==> src/rtl/scalar_issue_stage_if.sv <==
// scalar_issue_stage_if: issue-stage bundle of decoded instruction, writeback, flush and ALU operand signals.
interface scalar_issue_stage_if #(
    parameter int W  = 16,
    parameter int IW = 4
);
    logic          in_valid;
    logic          in_ready;
    logic [IW-1:0] in_rd;
    logic [IW-1:0] in_rs1;
    logic [IW-1:0] in_rs2;
    logic [W-1:0]  in_imm;
    logic          in_use_imm;
    logic [2:0]    in_sel;
    logic          in_wb_en;
    logic          wb_en;
    logic [IW-1:0] wb_rd;
    logic [W-1:0]  wb_data;
    logic          flush;
    logic          out_valid;
    logic          out_ready;
    logic [W-1:0]  out_A;
    logic [W-1:0]  out_B;
    logic [2:0]    out_sel;
    logic [IW-1:0] out_rd;
    logic          out_wb_en;

    modport slave (
        input  in_valid, in_rd, in_rs1, in_rs2, in_imm, in_use_imm, in_sel, in_wb_en,
        input  wb_en, wb_rd, wb_data, flush, out_ready,
        output in_ready, out_valid, out_A, out_B, out_sel, out_rd, out_wb_en
    );

    modport master (
        output in_valid, in_rd, in_rs1, in_rs2, in_imm, in_use_imm, in_sel, in_wb_en,
        output wb_en, wb_rd, wb_data, flush, out_ready,
        input  in_ready, out_valid, out_A, out_B, out_sel, out_rd, out_wb_en
    );
endinterface

==> src/rtl/scalar_issue_stage.sv <==
// scalar_issue_stage: register file read, scoreboard hazard check and one-entry operand register toward the ALU.
module scalar_issue_stage #(
    parameter int W     = 16,
    parameter int NREGS = 16
) (
    input logic                clk,
    input logic                rst_n,
    scalar_issue_stage_if.slave bus
);
    logic [W-1:0]     regFile [NREGS];
    logic [NREGS-1:0] pending;
    logic [NREGS-1:0] wbMask;
    logic [NREGS-1:0] setMask;
    logic [NREGS-1:0] effPending;
    logic [W-1:0]     rs1Val;
    logic [W-1:0]     rs2Val;
    logic             hazard;
    logic             accept;

    // A writeback landing this cycle both resolves the hazard and forwards its data.
    always_comb begin
        wbMask = bus.wb_en ? NREGS'(1) << bus.wb_rd : '0;
        effPending = pending & ~wbMask;
        hazard = bus.in_valid && (effPending[bus.in_rs1] ||
                 (!bus.in_use_imm && effPending[bus.in_rs2]) ||
                 (bus.in_wb_en && effPending[bus.in_rd]));
        bus.in_ready = (!bus.out_valid || bus.out_ready) && !hazard && !bus.flush;
        accept = bus.in_valid && bus.in_ready;
        setMask = (accept && bus.in_wb_en) ? NREGS'(1) << bus.in_rd : '0;
        setMask[0] = 1'b0;
        rs1Val = bus.in_rs1 == '0 ? '0 :
                 (bus.wb_en && bus.wb_rd == bus.in_rs1) ? bus.wb_data : regFile[bus.in_rs1];
        rs2Val = bus.in_rs2 == '0 ? '0 :
                 (bus.wb_en && bus.wb_rd == bus.in_rs2) ? bus.wb_data : regFile[bus.in_rs2];
    end

    always_ff @(posedge clk or negedge rst_n) begin
        if (!rst_n) begin
            for (int i = 0; i < NREGS; i++) regFile[i] <= '0;
        end else if (bus.wb_en && bus.wb_rd != '0) begin
            regFile[bus.wb_rd] <= bus.wb_data;
        end
    end

    // Set is ORed in after the clear so a same-cycle issue to the written register stays pending.
    always_ff @(posedge clk or negedge rst_n) begin
        if (!rst_n) pending <= '0;
        else        pending <= bus.flush ? '0 : (pending & ~wbMask) | setMask;
    end

    always_ff @(posedge clk or negedge rst_n) begin
        if (!rst_n) begin
            bus.out_valid <= 1'b0;
            bus.out_A     <= '0;
            bus.out_B     <= '0;
            bus.out_sel   <= '0;
            bus.out_rd    <= '0;
            bus.out_wb_en <= 1'b0;
        end else if (bus.flush) begin
            bus.out_valid <= 1'b0;
        end else if (accept) begin
            bus.out_valid <= 1'b1;
            bus.out_A     <= rs1Val;
            bus.out_B     <= bus.in_use_imm ? bus.in_imm : rs2Val;
            bus.out_sel   <= bus.in_sel;
            bus.out_rd    <= bus.in_rd;
            bus.out_wb_en <= bus.in_wb_en;
        end else if (bus.out_ready) begin
            bus.out_valid <= 1'b0;
        end
    end
endmodule

==> src/flat_wrapper.sv <==
// flat-port wrapper written by rule: the top's interface ports become plain ports
module scalar_issue_stage_flat 
#(
    parameter int W     = 16,
    parameter int NREGS = 16
)
  (clk, rst_n, bus_in_valid, bus_in_rd, bus_in_rs1, bus_in_rs2, bus_in_imm, bus_in_use_imm, bus_in_sel, bus_in_wb_en, bus_wb_en, bus_wb_rd, bus_wb_data, bus_flush, bus_out_ready, bus_in_ready, bus_out_valid, bus_out_A, bus_out_B, bus_out_sel, bus_out_rd, bus_out_wb_en);
  scalar_issue_stage_if #(.W(W)) bus_i ();
  input logic clk;
  input logic rst_n;
  input wire logic [$bits(bus_i.in_valid)-1:0] bus_in_valid;
  input wire logic [$bits(bus_i.in_rd)-1:0] bus_in_rd;
  input wire logic [$bits(bus_i.in_rs1)-1:0] bus_in_rs1;
  input wire logic [$bits(bus_i.in_rs2)-1:0] bus_in_rs2;
  input wire logic [$bits(bus_i.in_imm)-1:0] bus_in_imm;
  input wire logic [$bits(bus_i.in_use_imm)-1:0] bus_in_use_imm;
  input wire logic [$bits(bus_i.in_sel)-1:0] bus_in_sel;
  input wire logic [$bits(bus_i.in_wb_en)-1:0] bus_in_wb_en;
  input wire logic [$bits(bus_i.wb_en)-1:0] bus_wb_en;
  input wire logic [$bits(bus_i.wb_rd)-1:0] bus_wb_rd;
  input wire logic [$bits(bus_i.wb_data)-1:0] bus_wb_data;
  input wire logic [$bits(bus_i.flush)-1:0] bus_flush;
  input wire logic [$bits(bus_i.out_ready)-1:0] bus_out_ready;
  output wire logic [$bits(bus_i.in_ready)-1:0] bus_in_ready;
  output wire logic [$bits(bus_i.out_valid)-1:0] bus_out_valid;
  output wire logic [$bits(bus_i.out_A)-1:0] bus_out_A;
  output wire logic [$bits(bus_i.out_B)-1:0] bus_out_B;
  output wire logic [$bits(bus_i.out_sel)-1:0] bus_out_sel;
  output wire logic [$bits(bus_i.out_rd)-1:0] bus_out_rd;
  output wire logic [$bits(bus_i.out_wb_en)-1:0] bus_out_wb_en;
  assign bus_i.in_valid = bus_in_valid;
  assign bus_i.in_rd = bus_in_rd;
  assign bus_i.in_rs1 = bus_in_rs1;
  assign bus_i.in_rs2 = bus_in_rs2;
  assign bus_i.in_imm = bus_in_imm;
  assign bus_i.in_use_imm = bus_in_use_imm;
  assign bus_i.in_sel = bus_in_sel;
  assign bus_i.in_wb_en = bus_in_wb_en;
  assign bus_i.wb_en = bus_wb_en;
  assign bus_i.wb_rd = bus_wb_rd;
  assign bus_i.wb_data = bus_wb_data;
  assign bus_i.flush = bus_flush;
  assign bus_i.out_ready = bus_out_ready;
  assign bus_in_ready = bus_i.in_ready;
  assign bus_out_valid = bus_i.out_valid;
  assign bus_out_A = bus_i.out_A;
  assign bus_out_B = bus_i.out_B;
  assign bus_out_sel = bus_i.out_sel;
  assign bus_out_rd = bus_i.out_rd;
  assign bus_out_wb_en = bus_i.out_wb_en;
  scalar_issue_stage #(.W(W), .NREGS(NREGS)) u_core (.clk(clk), .rst_n(rst_n), .bus(bus_i));
endmodule
==> config.mk <==
export PLATFORM = ihp-sg13g2
export DESIGN_NAME = scalar_issue_stage_flat
export DESIGN_NICKNAME = d
export VERILOG_FILES = /design/src/rtl/scalar_issue_stage_if.sv /design/src/rtl/scalar_issue_stage.sv /design/src/flat_wrapper.sv
export SDC_FILE = /design/constraint.sdc
export NUM_CORES = 1
export LEC_CHECK = 0
export CORE_MARGIN = 20
export CORE_UTILIZATION = 28
export CTS_CLUSTER_DIAMETER = 150
export DETAILED_ROUTE_END_ITERATION = 6
export DONT_BUFFER_PORTS = 1
export GPL_ROUTABILITY_DRIVEN = 0
export MAX_ROUTING_LAYER = Metal4
export PLACE_DENSITY = 0.5
export SETUP_SLACK_MARGIN = 0.2
export SYNTH_ARGS = -nofsm -noshare
export SYNTH_HDL_FRONTEND = slang
export SYNTH_SLANG_ARGS = --single-unit
==> constraint.sdc <==
create_clock -name clk -period 2.8 [get_ports clk]
set_input_delay 0 -clock clk [delete_from_list [all_inputs] [get_ports clk]]
set_output_delay 0 -clock clk [all_outputs]
set_load 0.02 [all_outputs]
## Word level (Yosys, flattened, before mapping)

Index checks and enable logic that the tools add are counted.

| word-level totals | value |
|---|---|
| register bits | 313 |
| bits in latches | 0 |
| bits in writable memories | 0 |
| memory bits (read-only) | 0 |
| output and inout port bits | 42 |
| logic and storage cells | 90 |
| memories | 0 |

| cells by class | value |
|---|---|
| add/sub/neg operators | 0 |
| multipliers | 0 |
| div/mod/pow operators | 0 |
| order comparisons | 7 |
| eq/ne operators | 2 |
| shift operators | 2 |
| multiplexer cells | 26 |
| bitwise logic cells | 7 |
| reduce and logical (&&, ||, !) cells | 23 |

Operators by type and width:

| operator | count |
|---|---|
| $bwmux 256 | 1 |
| $mux 16 | 13 |
| $bmux 16 s4 | 2 |
| $demux 16 s4 | 1 |
| $shl 1x4->16 const A | 2 |
| $and 16x16->16 | 1 |
| $not 16->16 | 1 |
| $or 16x16->16 | 1 |
| $ge 5x5->1 const B | 3 |
| $lt 4x5->1 const B | 3 |
| $not 4->5 | 3 |
| $bmux 1 s4 | 3 |
| $logic_and 1x1->1 | 11 |
| $eq 4x4->1 | 2 |
| $logic_not 4->1 | 2 |
| $mux 1 | 6 |
| $lt 5x1->1 const B | 1 |
| $logic_not 1->1 | 4 |
| $reduce_bool 4->1 | 1 |
| $logic_or 1x1->1 | 3 |
| $reduce_bool 3->1 | 1 |
| $reduce_and 2->1 | 1 |
| $not 1->1 | 1 |

## Depth between registers and ports, before layout

Gate-level depths: netlist of run 1.

| logic depth | value |
|---|---|
| word-level depth | 18 |
| gate-level depth with buffers | 15 |
| gate-level depth less buffers | 8 |

## Worst setup path after synthesis of run 1

OpenSTA, ideal clock, no wires.

| timing path | value |
|---|---|
| path kind | input to register |
| start | input port bus_wb_rd[2] |
| end | register, netlist name u_core.bus.out_A[0] |
| setup time | 0.119 ns |
| arrival time | 1.393 ns |
| required time | 2.681 ns |
| setup slack | 1.289 ns |
| stages on the path | 14 |
| buffers on the path | 6 |
| cells stage by stage | buf_8 -> nand2b_2 -> or3_1 -> buf_2 -> buf_8 -> a221oi_1 -> a221oi_1 -> a22oi_1 -> nand4_1 -> buf_4 -> nand2b_2 -> buf_8 -> buf_16 -> mux2_1 |

| on the way | value |
|---|---|
| cells in the longest elaborated chain, start to end | 15 |
| elaborated cells between the ends (all ways) | 24 |

RTL lines:

| item | RTL line | RTL |
|---|---|---|
| start: declaration | flat_wrapper.sv:20 | `input wire logic [$bits(bus_i.wb_rd)-1:0] bus_wb_rd;` |
| $shl 1x4->16 | scalar_issue_stage.sv:22 | `wbMask = bus.wb_en ? NREGS'(1) << bus.wb_rd : '0;` |
| $mux 16 | scalar_issue_stage.sv:22 |  |
| $not 16->16 | scalar_issue_stage.sv:23 | `effPending = pending & ~wbMask;` |
| $and 16x16->16 | scalar_issue_stage.sv:23 |  |
| $bmux 1 s4 | scalar_issue_stage.sv:25 | `(!bus.in_use_imm && effPending[bus.in_rs2]) \|\|` |
| $mux 1 (implied by the code) | scalar_issue_stage.sv:25 |  |
| $logic_and 1x1->1 | scalar_issue_stage.sv:25 |  |
| $logic_or 1x1->1 | scalar_issue_stage.sv:24 | `hazard = bus.in_valid && (effPending[bus.in_rs1] \|\|` |
| $logic_or 1x1->1 | scalar_issue_stage.sv:25 |  |
| $logic_and 1x1->1 | scalar_issue_stage.sv:24 |  |
| $logic_not 1->1 | scalar_issue_stage.sv:27 | `bus.in_ready = (!bus.out_valid \|\| bus.out_ready) && !hazard && !bus.flush;` |
| $logic_and 1x1->1 (2 in a row) | scalar_issue_stage.sv:27 |  |
| $logic_and 1x1->1 | scalar_issue_stage.sv:28 | `accept = bus.in_valid && bus.in_ready;` |
| $reduce_and 2->1 (no line) | - |  |

Parallel ways exist; a longest one is shown, timed or not. The select of a mux whose other input is x is not followed.
A chain may end at the register's enable or synchronous reset.

## Final worst setup path of run 1

| timing path | value |
|---|---|
| start | register u_core.pending[4] |
| end | register, netlist name u_core.bus.out_sel[0] |

| on the way | value |
|---|---|
| cells in the longest elaborated chain, start to end | 12 |
| elaborated cells between the ends (all ways) | 17 |

RTL lines:

| item | RTL line | RTL |
|---|---|---|
| start: declaration | scalar_issue_stage.sv:11 | `logic [NREGS-1:0] pending;` |
| start signal: assignment | scalar_issue_stage.sv:48 | `else pending <= bus.flush ? '0 : (pending & ~wbMask) \| setMask;` |
| $and 16x16->16 (*) | scalar_issue_stage.sv:23 |  |
| $bmux 1 s4 | scalar_issue_stage.sv:25 |  |
| $mux 1 (implied by the code) | scalar_issue_stage.sv:25 |  |
| $logic_and 1x1->1 | scalar_issue_stage.sv:25 |  |
| $logic_or 1x1->1 | scalar_issue_stage.sv:24 |  |
| $logic_or 1x1->1 (*) | scalar_issue_stage.sv:25 |  |
| $logic_and 1x1->1 (*) | scalar_issue_stage.sv:24 |  |
| $logic_not 1->1 (*) | scalar_issue_stage.sv:27 |  |
| $logic_and 1x1->1 (*) (2 in a row) | scalar_issue_stage.sv:27 |  |
| $logic_and 1x1->1 (*) | scalar_issue_stage.sv:28 |  |
| $reduce_and 2->1 (no line) (*) | - |  |

Every way passes the cells marked *; elsewhere a longest branch is shown, timed or not. The select of a mux whose other input is x is not followed.

==> results of run 1 <==
==> critical path, cell delays in order, from the launching register on <==
cell	delay, ns
dfrbpq_1	0.22
nor2b_1	0.14
o21ai_1	0.06
and4_1	0.11
nor4_2	0.24
a22oi_1	0.13
nand4_1	0.10
nand2b_2	0.17
buf_1	0.20
buf_1	0.23
mux2_1	0.20
==> state kept, by name, indices dropped and copies added, names as in the netlist <==
name	cells
u_core.bus.out_A	16
u_core.bus.out_B	16
u_core.bus.out_rd	4
u_core.bus.out_sel	3
u_core.bus.out_valid	1
u_core.bus.out_wb_en	1
u_core.pending	16
u_core.regFile	240
==> area by class of cell <==
class                           count  area (sq um)
Multi-Input combinational cell    881         14100
Timing Repair Buffer              167          1810
Fill cell                        6735         74500
Clock buffer                       50          2270
Clock inverter                      1          5.44
Sequential cell                   297         14500
Inverter                           43           234
==> metal layers <==
layer	vias to the layer above	global-route usage (%)
Metal1	5480	-
Metal2	5743	16.1
Metal3	232	11.8
Metal4	0	0.144
Metal5	-	-
==> layout by cell type, fill, tap and decap left out, drive strengths merged, types with 6 or more instances in the layout <==
cell type and instances:
mux2 311, and3 6, nor3 10, nor2b 31, mux4 108, or2 7, and2 14, nand2 83
buf 154, nand3 28, nor4 6, nor2 33, nand2b 46, dfrbpq 297, a22oi 25, o21ai 99
inv 44, xor2 6, dlygate4sd3 63, a221oi 28, a21oi 16
==> repair_timing <==
item,CTS,global route
endpoints found under the setup margin,0,0
endpoints found under the hold margin,289,0
hold buffers,63,0
==> power breakdown <==
group | internal, W | switching, W
combinational | 0.00108 | 0.000533
clock | 0.00260 | 0.00137
sequential | 0.00707 | 0.000659
==> metrics by stage <==
step,utilization (%),power (W)
6_report,30.7,0.0133
5_1_grt,30.7,0.0137
2_1_floorplan,-,0.00896
3_3_place_gp,27.4,0.00929
3_5_place_dp,27.4,0.00930
4_1_cts,30.5,0.0133
==> how the worst max path moves through the flow <==
| stage | to | cells past startpoint | slack [ns] | from |
|---|---|---|---|---|
| floorplan | u_core.bus.out_A[0] | 14 | 1.29 | bus_wb_rd[2] |
| global placement | u_core.bus.out_A[6] | 11 | 0.81 | bus_wb_rd[3] |
| detailed placement | u_core.bus.out_A[9] | 11 | 0.79 | bus_wb_rd[3] |
| CTS | u_core.bus.out_B[5] | 10 | 0.89 | u_core.pending[4] |
| global route | u_core.bus.out_sel[0] | 10 | 0.74 | u_core.pending[4] |
| finish | u_core.bus.out_sel[0] | 10 | 0.88 | u_core.pending[4] |
==> cell families (layout without fill, tap and decap cells) <==
group / count (synthesis) / count (layout)
muxes: 419 / 419
xor gates and xnor gates: 8 / 8
buffers and inverters: 220 / 261
AOI/OAI and AO/OA: 173 / 173
DFF: 297 / 297
and+or+nand+nor: 281 / 281
==> impl_metrics.tcl, run 1 <==
set metrics [dict create \
    synth_compound_area_share_pct 5.83 \
    worstSetupPathType "reg -> reg" \
    cap_viol_max_count 0 \
    placementRows 86 \
    slew_headroom_pct 69.7 \
    placed_area_sq_um 29500 \
    first_pass_iters 5 \
    wl_metal3_mm 36.1 \
    synth_commonest_cells "mux2_1, dfrbpq_1, buf_1, mux4_1, o21ai_1" \
    synthMuxAreaShare_pct 31.8 \
    synth_comb_area_leader "multiplexers" \
    nets 1496 \
    synth_nets 1457 \
    critPathMaxFanout 8 \
    initial_core_util_pct 28.5 \
    ys.flop_type "dfrbpq_1" \
    fin_skew_ns 0.00744 \
    drc 0 \
    worstPathArrival_ns 2.08 \
    cts_max_path_buffers 3 \
    crit_path_start_kind "register" \
    cellPowerDensity_nw_per_um2 404 \
    grt_pass1_vias 12200 \
    cts_setup_buffers 0 \
    viasPerCell 7.96 \
    dieArea_sq_um 138000 \
    ios 101 \
    worst_r2r_endpoint "u_core.bus.out_sel[0]" \
    htreeDepth 3 \
    dp_hpwl_mm 46.3 \
    hold_class "in -> async" \
    post_cts_resized 0 \
    synth-xor-area-share_pct 0.378 \
    drtAntennaViolNets 0 \
    n_antenna_cell 0 \
    clockRootBuffer "buf_16" \
    synth.most_common_cell "mux2_1" \
    cts_buffers 47 \
    taps 0 \
    area_growth_pct 7.55 \
    cts_tree "built" \
    setup_ws_ns 0.878 \
    fin_crit_ns 1.92 \
    routedWlPerCell_um 52.2 \
    clk_pin_slew_worst_paths_ns 0.03 \
    finalNonFillerCells 1439 \
    yosysSeqAreaShare_pct 47.4 \
    syn_inst 1398 \
    worstRegToRegCells 10 \
    clk_latency_ns 0.28 \
    ys_ff_latch 297 \
    end_kind "register" \
    outcome "completed" \
    routed-wl-metal4_mm 1.80 \
    ir_drop_mv 5.28 \
    die_w_um 371 \
    track_usage_pct 9.55 \
    vias 11500 \
    grt_max_degree 298 \
    fin_crit_sh_pct 68.6 \
    syn_area_sq_um 30700 \
    worstMarginPinSlew_ns 0.760 \
    drv_fanout 0 \
    wl_metal2_mm 37.3 \
    synthDistinctLibCells 34 \
    routed_wl_mm 75.2 \
    final.setup.tns_ns 0 \
    yosys.area_share.simple_pct 8.03 \
    avgSynthCellArea_sq_um 21.9 \
    grt_overflow 0 \
    grt_pass1_wl_mm 106 \
    drtIter0Drc 641 \
    yosys.area.top_type "dfrbpq_1" \
    io_buffer_count 0 \
    finalMaxSlewViolations 0 \
    holdWs_ns 0.0115 \
    rsz0062_at_grt "false" \
    post-place-ws_ns 0.792 \
    fin_area_sq_um 33000 \
    dp.cells 1292 \
    drive_gt1_share_pct 4.38 \
    hold_violations 0 \
    setup_viol_count_final 0 \
    antenna_found_initial 2 \
    core_area_sq_um 108000 \
    cts.sinks 297 \
    reg2reg_from "u_core.pending[4]" \
    die_h_um 371 \
    ys_warn_count 1 \
    power_leakage_nw 4910 \
    fmax_mhz 520 \
    top_layer "Metal4" \
    required_ns 2.96 \
    rrSetupSlack_ns 0.88 \
    synth.area.top_cells "dfrbpq_1, mux2_1, mux4_1" \
    synth_top_cell_area_share_pct 47.4 \
]
No activity file was read; power rests on OpenSTA's default activity.
==> inputs of run 2 (changes only) <==
PLACE_DENSITY = 0.52   (was 0.5)
clock period = 1.71 ns   (was 2.8 ns; I/O delays follow)
==> run 2 against run 1 <==
Effect of this change: the run now ends with negative hold slack unresolved; core utilization rose by 0.56 points; final area increased by 1.8%; global-route usage decreased by 0.17 points; sequential share of layout area is 0.78 points lower; routed wire length decreased by 1.4%; critical path type is now in -> reg.
==> impl_metrics.tcl, run 2 (same netlist as run 1, synthesis figures left out) <==
set metrics [dict create \
    outcome "complete, but fails checks" \
    failed_checks "negative hold slack" \
    routed_wl_mm 74.2 \
    critPathMaxFanout 8 \
    area_growth_pct 9.51 \
    ios 101 \
    grt_max_degree 298 \
    post-place-ws_ns 0.0385 \
    core_area_sq_um 108000 \
    die_w_um 371 \
    routed-wl-metal4_mm 1.18 \
    cts_buffers 47 \
    cts.sinks 297 \
    worstRegToRegCells 9 \
    holdWs_ns -0.0470 \
    io_buffer_count 0 \
    worstPathArrival_ns 1.64 \
    drtIter0Drc 573 \
    placementRows 86 \
    p_switching_w 0.00422 \
    track_usage_pct 9.37 \
    clk_latency_ns 0.28 \
    final_common_cell "mux2_1" \
    crit_path_start_kind "input pin" \
    grt_overflow 0 \
    htreeDepth 3 \
    first_pass_iters 4 \
    worstMarginPinSlew_ns 0.530 \
    ir_drop_mv 17.5 \
    fmax_mhz 670 \
    slew_headroom_pct 78.9 \
    drv_fanout 0 \
    finalNonFillerCells 1485 \
    required_ns 1.86 \
    fin_skew_ns 0.00534 \
    wl_metal3_mm 34.6 \
    hold_violations 12 \
    vias 11500 \
    antenna_found_initial 1 \
    setup_ws_ns 0.218 \
    worstSetupPathType "in -> reg" \
    clockRootBuffer "buf_16" \
    placed_area_sq_um 29900 \
    cap_viol_max_count 0 \
    drive_gt1_share_pct 6.94 \
    p_comb_share_pct 12.3 \
    clk_pin_slew_worst_paths_ns 0.02 \
    wl_metal2_mm 38.4 \
    initial_core_util_pct 28.5 \
    nets 1542 \
    end_kind "register" \
    fin_area_sq_um 33600 \
    seq_power_share_pct 58.0 \
    cts_max_path_buffers 3 \
    viasPerCell 7.75 \
    dp.cells 1331 \
    cellPowerDensity_nw_per_um2 651 \
    grt_pass1_wl_mm 105 \
    routedWlPerCell_um 49.9 \
    p_clk_share_pct 29.7 \
    cts_tree "built" \
    die_h_um 371 \
    dp_hpwl_mm 46.4 \
    power_leakage_nw 4870 \
    internal_power_w 0.0176 \
    taps 0 \
    fin_crit_ns 1.49 \
    mostFrequentLayoutCells "mux2_1, dfrbpq_1, mux4_1" \
    finalMaxSlewViolations 0 \
    setup_viol_count_final 0 \
    drtAntennaViolNets 0 \
    hold_class "in -> async" \
    fin_crit_sh_pct 87.2 \
    dieArea_sq_um 138000 \
    rsz0062_at_grt "true" \
    drc 0 \
    largest_reg_flops 240 \
    grt_pass1_vias 12200 \
    n_antenna_cell 0 \
    top_register "u_core.regFile" \
    p_sw_share_pct 19.3 \
]
[run 2: cell count changes in the layout (fill, tap and decap cells not counted)]
cell and change:
a21oi_2 +1, buf_1 +8, dfrbpq_2 +3, a21oi_1 -1
inv_1 -1, dfrbpq_1 -3, dlygate4sd3_1 +3, buf_8 +10
buf_4 +4, buf_2 +21, inv_2 +1
[run 2: critical path, stage by stage]
cell	delay [ns]
dlygate4sd3_1	0.35
and2_1	0.11
a21oi_2	0.09
a221oi_1	0.22
nor4_2	0.10
a22oi_1	0.10
nand4_1	0.15
nand2b_2	0.16
buf_8	0.11
buf_2	0.12
mux2_1	0.15
[run 2: cell type report]
class / count / area, sq um
clock inverters: 1 / 5.44
inverters: 43 / 236
repair buffers: 213 / 2400
clock buffers: 50 / 2270
fillers: 6759 / 73900
multi-input cells: 881 / 14100
flip-flops and latches: 297 / 14600
[run 2: power groups by stage]
stage                     combinational, W  clock [W]  sequential, W
after floorplan                    0.00231          0         0.0124
after global placement             0.00251          0         0.0127
after detailed placement           0.00251          0         0.0128
after CTS                          0.00267    0.00650         0.0127
after global routing               0.00292    0.00674         0.0129
final                              0.00270    0.00650         0.0127
[run 2: per-stage QoR]
stage	total power (W)	setup TNS [ns]	utilization [%]
floorplan	0.0147	0	-
global placement	0.0152	-0.00728	27.9
detailed placement	0.0153	0	27.9
CTS	0.0219	0	31.0
global route	0.0225	0	31.3
finish	0.0219	0	31.3
[run 2: path summary, 6_finish.rpt]
path	end	slack (ns)	start
hold / removal	u_core.regFile[58]	-0.05	rst_n
hold reg to reg	u_core.pending[0]	0.30	u_core.pending[0]
setup reg to reg	u_core.bus.out_B[0]	0.23	u_core.pending[12]
setup / recovery	u_core.bus.out_B[0]	0.22	bus_wb_rd[0]
max in group asynchronous	u_core.bus.out_A[2]	1.45	rst_n
min in group clk	u_core.bus.out_B[4]	0.05	bus_wb_data[4]
[run 2: timing repair]
item,4_1_cts,5_1_grt
hold endpoints to repair,288,0
hold buffers,66,0
endpoints found under the setup margin,21,41
setup buffers,1,4
gates resized for setup,2,8
pin swaps,3,4
[run 2: routing by layer]
metal,share of wire [%],vias up,track usage (%)
Metal2,52,5789,16.2
Metal5,0,-,-
Metal1,-,5579,-
Metal3,47,147,11.3
Metal4,1.6,0,0.117
